===== config.mk =====
export PLATFORM = ihp-sg13g2
export DESIGN_NAME = id_ex_operand_stage
export DESIGN_NICKNAME = d
export VERILOG_FILES = /design/src/rtl/id_ex_operand_stage.sv
export SDC_FILE = /design/constraint.sdc
export NUM_CORES = 1
export LEC_CHECK = 0
export BUFFER_PORTS_ARGS = -buffer_cell sg13g2_buf_1
export CAP_MARGIN = 20
export CORE_MARGIN = 20
export CORE_UTILIZATION = 50
export DETAILED_ROUTE_END_ITERATION = 12
export PLACE_DENSITY = 0.9
export SYNTH_ARGS = -nofsm -noshare
export SYNTH_HDL_FRONTEND = slang
export SYNTH_SLANG_ARGS = --single-unit

===== constraint.sdc =====
create_clock -name CLK -period 1.7 [get_ports CLK]
set_input_delay 0.085 -clock CLK [delete_from_list [all_inputs] [get_ports CLK]]
set_output_delay 0.085 -clock CLK [all_outputs]
set_load 0.005 [all_outputs]

===== src/rtl/id_ex_operand_stage.sv =====
// Operand collection between decode and execute: reg-file read, EX/WB forwarding, load-use stall.
// Latency: accept at edge T -> out_valid after T+2, plus one cycle per load-use stall; one instr per 3 cycles.
// Backpressure: outputs hold while out_ready is low; in_ready only in IDLE or when OUT drains.
module id_ex_operand_stage #(
    parameter int CTRL_W      = 16,
    parameter int STALL_CNT_W = 16
) (
    input  logic                   CLK,
    input  logic                   RESET_N,
    input  logic                   in_valid,
    output logic                   in_ready,
    input  logic [4:0]             in_rs,
    input  logic [4:0]             in_rt,
    input  logic [4:0]             in_rd,
    input  logic [CTRL_W-1:0]      in_ctrl,
    output logic [4:0]             r_addr1,
    output logic [4:0]             r_addr2,
    input  logic [31:0]            read1,
    input  logic [31:0]            read2,
    input  logic                   ex_wr,
    input  logic                   ex_is_load,
    input  logic [4:0]             ex_waddr,
    input  logic [31:0]            ex_data,
    input  logic                   wb_wr,
    input  logic [4:0]             wb_waddr,
    input  logic [31:0]            wb_data,
    output logic                   out_valid,
    input  logic                   out_ready,
    output logic [31:0]            out_op1,
    output logic [31:0]            out_op2,
    output logic [4:0]             out_rd,
    output logic [CTRL_W-1:0]      out_ctrl,
    output logic [STALL_CNT_W-1:0] stall_cnt
);

    typedef enum logic [1:0] {IDLE, ADDR, DATA, OUT} state_t;

    state_t             state, state_nxt;
    logic [4:0]         rs_q, rt_q, rd_q;
    logic [CTRL_W-1:0]  ctrl_q;
    logic               accept;
    logic               hazard;
    logic [31:0]        op1_res, op2_res;

    // Register 0 wins, then a non-load EX result, then the WB value (the
    // reg file's negedge write is not yet visible in its registered read).
    function automatic logic [31:0] resolve(
        input logic [4:0]  src,
        input logic [31:0] rf_dat,
        input logic        fwd_ex_wr,
        input logic        fwd_ex_load,
        input logic [4:0]  fwd_ex_addr,
        input logic [31:0] fwd_ex_dat,
        input logic        fwd_wb_wr,
        input logic [4:0]  fwd_wb_addr,
        input logic [31:0] fwd_wb_dat
    );
        logic [31:0] res;
        res = rf_dat;
        if (src == 5'd0)
            res = 32'd0;
        else if (fwd_ex_wr && !fwd_ex_load && fwd_ex_addr == src)
            res = fwd_ex_dat;
        else if (fwd_wb_wr && fwd_wb_addr == src)
            res = fwd_wb_dat;
        return res;
    endfunction

    assign in_ready = (state == IDLE) || (state == OUT && out_ready);
    assign accept   = in_valid && in_ready;
    assign r_addr1  = rs_q;
    assign r_addr2  = rt_q;

    assign hazard = ex_wr && ex_is_load && (ex_waddr != 5'd0) &&
                    ((ex_waddr == rs_q) || (ex_waddr == rt_q));

    always_comb begin
        op1_res = resolve(rs_q, read1, ex_wr, ex_is_load, ex_waddr, ex_data,
                          wb_wr, wb_waddr, wb_data);
        op2_res = resolve(rt_q, read2, ex_wr, ex_is_load, ex_waddr, ex_data,
                          wb_wr, wb_waddr, wb_data);
    end

    always_comb begin
        state_nxt = state;
        case (state)
            IDLE:    if (accept) state_nxt = ADDR;
            ADDR:    state_nxt = DATA;
            DATA:    if (!hazard) state_nxt = OUT;
            OUT:     if (out_ready) state_nxt = in_valid ? ADDR : IDLE;
            default: state_nxt = IDLE;
        endcase
    end

    always_ff @(posedge CLK or negedge RESET_N) begin
        if (!RESET_N)
            state <= IDLE;
        else
            state <= state_nxt;
    end

    always_ff @(posedge CLK or negedge RESET_N) begin
        if (!RESET_N) begin
            rs_q   <= 5'd0;
            rt_q   <= 5'd0;
            rd_q   <= 5'd0;
            ctrl_q <= '0;
        end else if (accept) begin
            rs_q   <= in_rs;
            rt_q   <= in_rt;
            rd_q   <= in_rd;
            ctrl_q <= in_ctrl;
        end
    end

    always_ff @(posedge CLK or negedge RESET_N) begin
        if (!RESET_N) begin
            out_valid <= 1'b0;
            out_op1   <= 32'd0;
            out_op2   <= 32'd0;
            out_rd    <= 5'd0;
            out_ctrl  <= '0;
            stall_cnt <= '0;
        end else if (state == DATA) begin
            if (hazard) begin
                if (stall_cnt != '1)
                    stall_cnt <= stall_cnt + STALL_CNT_W'(1);
            end else begin
                out_valid <= 1'b1;
                out_op1   <= op1_res;
                out_op2   <= op2_res;
                out_rd    <= rd_q;
                out_ctrl  <= ctrl_q;
            end
        end else if (state == OUT) begin
            if (out_ready) begin
                out_valid <= 1'b0;
            end else begin
                // Keep held operands coherent with writebacks landing meanwhile.
                if (wb_wr && wb_waddr != 5'd0 && wb_waddr == rs_q)
                    out_op1 <= wb_data;
                if (wb_wr && wb_waddr != 5'd0 && wb_waddr == rt_q)
                    out_op2 <= wb_data;
            end
        end
    end

endmodule

==> impl_metrics.json, run 1 <==
{
  "cts_tree": "done",
  "power_mw": 15.75,
  "p_leak_nw": 577.5,
  "gp_congestion": 0.6468,
  "synth.ff_latch_count": 135,
  "nWellTaps": 0,
  "dieArea_sq_um": 40870,
  "cts_max_level": 5,
  "clock_latency_ns": 0.38,
  "drive_gt1_share_pct": 7.717,
  "drtAntennaViolNets": 0,
  "die_y_um": 202.2,
  "dp_hpwl_mm": 30.32,
  "via_count": 8753,
  "drcViolationCount": 0,
  "root_buffer": "buf_8",
  "drt_wl_total_mm": 47.15,
  "die-width_um": 202.2,
  "dp.cells": 1067,
  "final_cells": 1270,
  "fmax_ghz": 0.6105,
  "path_clk_slew_ns": 0.03,
  "timing_hold_violations_final": 0,
  "port_buffers": 288,
  "grt_usage_pct": 15.00,
  "synthTopCellsByArea": "dfrbpq_1 (50%), mux2_1 (9.1%), a221oi_1 (8.5%), a22oi_1 (7.4%), o21ai_1 (3.6%)",
  "core_area_sq_um": 25680,
  "final_util_pct": 76.40,
  "grt.overflow.total": 0,
  "maxSlewViolCount": 0,
  "crit_family": "buffers and inverters",
  "yosysMostFrequentCell": "dfrbpq_1",
  "finClkSkew_ns": 0.01382,
  "crit_path_top_delay_cell": "dfrbpq_1",
  "fillers": 958,
  "drv_cap": 0,
  "synth_seq_area_share_pct": 50.31,
  "post_dp_cell_area_sq_um": 15670,
  "ys_top_cells_by_count": "dfrbpq_1 (135), a22oi_1 (90), inv_1 (81)",
  "tightest_slew_ns": 0.3459,
  "worst-path-max-fanout": 8,
  "path_buf_inv": 3,
  "violations": "fanout limit",
  "detail_route.first_pass.iterations": 5,
  "synth_top_area_share_pct": 50.31,
  "maxSlewHeadroom_pct": 86.21,
  "ys_warn_count": 1,
  "wl_per_cell_um": 37.12,
  "endpoint_kind": "flip-flop",
  "hold_path_class": "input pin to flip-flop",
  "synthCells": 732,
  "clockBufferDepth": 3,
  "fanout_violations": 1,
  "finalSetupViolations": 0,
  "syn_area_sq_um": 13150,
  "pwr-share-comb_pct": 29.9,
  "antenna_found_initial": 0,
  "p_clk_share_pct": 25.5,
  "vdd.ir_drop.worst_uv": 21540,
  "synth_largest_area_cell": "dfrbpq_1",
  "io_pins": 289,
  "layout_setup_ws_ns": 0.06193,
  "slowest_delay_ns": 0.25,
  "power.density_nw_per_um2": 802.7,
  "grt_max_degree": 17,
  "grt_pass1_wl_mm": 68.33,
  "avgViaCountPerCell": 6.892,
  "finalInstanceArea_sq_um": 19620,
  "fin_crit_sh_pct": 96.36,
  "drt_iter0_markers": 950,
  "layout.nets": 1441,
  "crit_type": "flip-flop to flip-flop",
  "swShare_pct": 27.76,
  "p_seq_share_pct": 44.5,
  "grt_pass1_vias": 8363,
  "path_cells": "xor2_1, nor3_2, nand3_1, buf_2, buf_2, buf_1, o21ai_1, a22oi_1, a22oi_1",
  "clkSinkCount": 135,
  "power.internal_mw": 11.38,
  "synthesis.nets": 908,
  "post-place-ws_ns": 0.06260,
  "yosysUniqueCellTypes": 30,
  "syn_avg_cell_area_sq_um": 17.96,
  "cp.arrival_ns": 1.87,
  "fin_crit_ns": 1.638,
  "switching_power_mw": 4.371,
  "numCtsBuffers": 49,
  "start_kind": "flip-flop",
  "area_growth_pct": 49.21,
  "num_rows": 42,
  "start_util_pct": 51.20,
  "required_ns": 1.93,
  "status": "complete, but fails checks",
  "diodes": 0,
  "synth_ff_type": "dfrbpq_1"
}
logic make-up after synthesis:
group                  Yosys count  synth area share, %
flip-flops                     135                50.31
AO/OA/AOI/OAI                  256                22.13
AND/OR/NAND/NOR                 88                6.708
multiplexers                    66                9.110
buffers and inverters          153                7.992
XOR/XNOR                        34                3.754
path summary, 6_finish.rpt:
path	startpoint	endpoint	slack, ns	cells past startpoint
setup / recovery	r_addr2[1]	out_op2[9]	0.06	9
hold / removal	read1[2]	out_op1[2]	0.0009	3
setup reg to reg	r_addr2[1]	out_op2[9]	0.06	9
hold reg to reg	stall_cnt[3]	stall_cnt[3]	0.29	1
max in group asynchronous	RESET_N	out_op1[0]	0.96	3
min in group asynchronous	RESET_N	out_op2[2]	0.27	2
cell type report:
class	count	area, sq um	area share, %
Sequential cell	135	6615	33.72
Multi-Input combinational cell	444	5519	28.13
Timing Repair Buffer	554	5501	28.04
Clock buffer	49	1504	7.667
Inverter	81	440.9	2.247
Clock inverter	7	38.10	0.1942
flip-flops by register name, summed over array words and instances, names as in the netlist:
name	flops
rd_q	5
r_addr2	5
state	2
stall_cnt	16
ctrl_q	16
out_valid	1
out_op2	32
r_addr1	5
out_ctrl	16
out_rd	5
out_op1	32
power by group through the flow:
| stage | Combinational [mW] | Sequential, mW | Clock, mW |
|---|---|---|---|
| 6_report | 4.71 | 7.01 | 4.02 |
| 2_1_floorplan | 2.46 | 6.80 | 0 |
| 4_1_cts | 4.44 | 6.93 | 4.00 |
| 5_1_grt | 5.08 | 7.09 | 4.19 |
| 3_3_place_gp | 4.09 | 6.86 | 0 |
| 3_5_place_dp | 4.20 | 6.92 | 0 |
through the flow:
step	hold WS [ns]	setup TNS, ns
6_report	0.0009224	0
5_1_grt	0.01368	-0.1050
4_1_cts	0.0003750	0
3_5_place_dp	0.2758	0
3_3_place_gp	0.2742	0
2_1_floorplan	0.1820	0
timing repair:
| item | CTS | global route |
|---|---|---|
| hold buffers | 141 | 0 |
| gates resized for setup | 0 | 17 |
| setup buffers | 0 | 6 |
| setup endpoints to repair | 0 | 69 |
| hold endpoints to repair | 87 | 0 |
routing by layer:
| metal | part of all wire (%) | global-route usage [%] | wire, um |
|---|---|---|---|
| Metal2 | 47 | 38.28 | 22390 |
| Metal4 | 12 | 3.142 | 5692 |
| Metal3 | 40 | 20.98 | 19020 |
| Metal5 | 0.093 | 0 | 44 |
placed cells by master, fill, tap and decap left out, types with 2 or more instances in the layout:
cell,n
nand4_1,9
a21oi_1,35
nor2b_1,2
buf_2,27
a22oi_1,90
inv_1,88
and4_1,6
nand2b_1,5
a21o_1,2
dlygate4sd3_1,141
nand2_1,10
buf_8,41
nor4_1,3
nor2_1,6
o21ai_1,52
buf_16,16
xor2_1,21
nor4_2,2
and3_1,5
xnor2_1,13
dfrbpq_1,134
nor3_2,5
buf_4,3
nor3_1,2
a221oi_1,77
nand3_1,8
buf_1,375
and2_1,20
mux2_1,66
tightest hold or removal path, cell delays in order:
cell      delay, ns
buf_1          0.05
a221oi_1       0.08
a21oi_1        0.08
(Power assumes the default switching activity.)
==> run 2: changes to the inputs <==
--- a/config.mk
+++ b/config.mk
@@ -5,6 +5,7 @@
 export SDC_FILE = /design/constraint.sdc
 export NUM_CORES = 1
 export LEC_CHECK = 0
+export ABC_AREA = 1
 export BUFFER_PORTS_ARGS = -buffer_cell sg13g2_buf_1
 export CAP_MARGIN = 20
 export CORE_MARGIN = 20
==> impl_metrics.json, run 2 <==
{
  "whs_endpoint": "out_op2[10]",
  "post-place-ws_ns": 0.02385,
  "maxSlewViolCount": 0,
  "fillers": 1185,
  "cp_num_cells": 9,
  "ff2ff_path_depth": 9,
  "finClkSkew_ns": 0.01049,
  "path_clk_slew_ns": 0.03,
  "dieArea_sq_um": 42480,
  "worst-r2r-setup-slack_ns": -0.04,
  "path_cells": "inv_1, nor3_1, a21oi_1, inv_1, nand2_1, buf_1, buf_1, nor2_1, a21oi_1",
  "die-width_um": 206.1,
  "crit_family": "simple AND/OR/NAND/NOR gates",
  "maxSlewHeadroom_pct": 84.59,
  "crit_path_top_delay_cell": "nand2_1",
  "finalSetupViolations": 1,
  "cp.arrival_ns": 1.97,
  "synth_seq_area_share_pct": 47.94,
  "layout_common_cells": "buf_1 (395), a21oi_1 (197), inv_1 (132)",
  "reg2reg_to": "r_addr2[1]",
  "top_regs": "out_op1 (32), out_op2 (32)",
  "endpoint_kind": "flip-flop",
  "nWellTaps": 0,
  "fin_crit_sh_pct": 102.4,
  "worst-path-max-fanout": 8,
  "status": "complete, but fails checks",
  "grt_max_degree": 17,
  "dp_hpwl_mm": 31.34,
  "violations": "fanout limit, setup timing",
  "drv_cap": 0,
  "timing_hold_violations_final": 0,
  "grt.overflow.total": 0,
  "synthCells": 949,
  "cts_tree": "done",
  "yosysMostFrequentCell": "a21oi_1",
  "grt_pass1_wl_mm": 64.51,
  "grt_usage_pct": 13.63,
  "detail_route.first_pass.iterations": 5,
  "fmax_ghz": 0.5745,
  "cts_max_level": 5,
  "rr_startpoint": "state[0]",
  "drtAntennaViolNets": 0,
  "fin_crit_ns": 1.741,
  "power_mw": 15.77,
  "start_util_pct": 51.26,
  "avgViaCountPerCell": 6.390,
  "num_rows": 43,
  "synth_largest_area_cell": "dfrbpq_1",
  "drcViolationCount": 0,
  "synth_ff_type": "dfrbpq_1",
  "die_y_um": 206.1,
  "clockBufferDepth": 3,
  "ys_warn_count": 1,
  "drt_wl_total_mm": 45.09,
  "hp-start": "read2[10]",
  "synth_top_area_share_pct": 47.94,
  "vdd.ir_drop.worst_uv": 12470,
  "mostFrequentLayoutCell": "buf_1",
  "grt_setup_unrepaired": "true",
  "clock_latency_ns": 0.37,
  "syn_area_sq_um": 13800,
  "root_buffer": "buf_8",
  "slowest_delay_ns": 0.27,
  "numCtsBuffers": 49,
  "via_count": 9112,
  "synthTopCellsByArea": "dfrbpq_1 (48%), a21oi_1 (13%), nor2_1 (6.2%), mux2_1 (5.3%), inv_1 (5.1%)",
  "synthesis.nets": 1125,
  "grt_pass1_vias": 8597,
  "layout.nets": 1597,
  "core_area_sq_um": 26920,
  "port_buffers": 288,
  "wl_per_cell_um": 31.62,
  "drive_gt1_share_pct": 10.66,
  "p_leak_nw": 643.2,
  "hold_path_class": "input pin to flip-flop",
  "drt_iter0_markers": 865,
  "tightest_slew_ns": 0.3864,
  "gp_congestion": 0.5909,
  "ys_top_cells_by_count": "a21oi_1 (197), dfrbpq_1 (135), inv_1 (129)",
  "area_growth_pct": 39.18,
  "layout_setup_ws_ns": -0.04056,
  "power.density_nw_per_um2": 821.2,
  "hold-path-cell-count": 5,
  "io_pins": 289,
  "start_kind": "flip-flop",
  "syn_avg_cell_area_sq_um": 14.54,
  "crit_type": "flip-flop to flip-flop",
  "path_buf_inv": 4,
  "antenna_found_initial": 0,
  "required_ns": 1.93,
  "yosysUniqueCellTypes": 26,
  "clkSinkCount": 135,
  "fanout_violations": 1,
  "synth.ff_latch_count": 135,
  "diodes": 0
}
==> run 2: logic make-up (layout without fill, tap and decap cells) <==
logic type | count (synthesis) | count (layout) | share of synthesized area, %
XOR/XNOR | 19 | 19 | 1.999
flip-flops | 135 | 135 | 47.94
AO/OA/AOI/OAI | 287 | 287 | 19.16
buffers and inverters | 193 | 670 | 8.838
AND/OR/NAND/NOR | 275 | 275 | 16.81
multiplexers | 40 | 40 | 5.261
==> run 2: timing repair <==
| action | in CTS | in global routing |
|---|---|---|
| pin swaps | 0 | 11 |
| endpoints found under the setup margin | 6 | 93 |
| endpoints found under the hold margin | 32 | 0 |
| hold buffers | 32 | 0 |
| setup buffers | 2 | 19 |
| resized for setup | 0 | 76 |
==> run 2: area by class of cell <==
cell class              count  area, sq um  share of cell area, %
clock buffers              49         1504                  7.833
clock inverters             7        38.10                 0.1984
inverters                 130        716.7                  3.732
multi-input cells         621         6013                  31.31
flip-flops and latches    135         6628                  34.52
repair buffers            484         4302                  22.40
==> run 2: stage by stage <==
stage	utilization, %	hold slack, ns	std cells	instance area, sq um	TNS [ns]
floorplan	-	0.1820	949	13800	0
global placement	61.64	0.2595	1317	16590	0
detailed placement	61.64	0.2661	1317	16590	0
CTS	69.36	0.004960	1407	18670	0
global route	71.34	0.02742	1426	19200	-1.108
finish	71.34	0.02799	1426	19200	-0.04056
==> run 2: how the worst max path moves through the flow <==
stage / startpoint / to / slack (ns)
2_1_floorplan: stall_cnt[0] / stall_cnt[9] / 0.02
3_3_place_gp: r_addr1[3] / out_op1[13] / 0.12
3_5_place_dp: stall_cnt[2] / stall_cnt[1] / 0.02
4_1_cts: stall_cnt[2] / stall_cnt[1] / 0.01
5_1_grt: stall_cnt[1] / stall_cnt[3] / -0.08
6_report: state[0] / r_addr2[1] / -0.04
==> run 2: worst register-to-register path, stage delays in order, from the launching register on <==
cell and delay [ns]:
dfrbpq_1 0.23, inv_1 0.07, nor3_1 0.21, a21oi_1 0.11, inv_1 0.10, nand2_1 0.27, buf_1 0.19, buf_1 0.19
nor2_1 0.16, a21oi_1 0.08
==> run 2: power breakdown <==
group | internal, mW | switching, mW
Clock | 2.80 | 1.26
Sequential | 6.25 | 0.607
Combinational | 2.19 | 2.67
==> run 2: routing by layer <==
layer	wire, um	GRT usage, %
Metal5	37	0
Metal4	4670	1.829
Metal2	23310	36.79
Metal3	17060	18.31
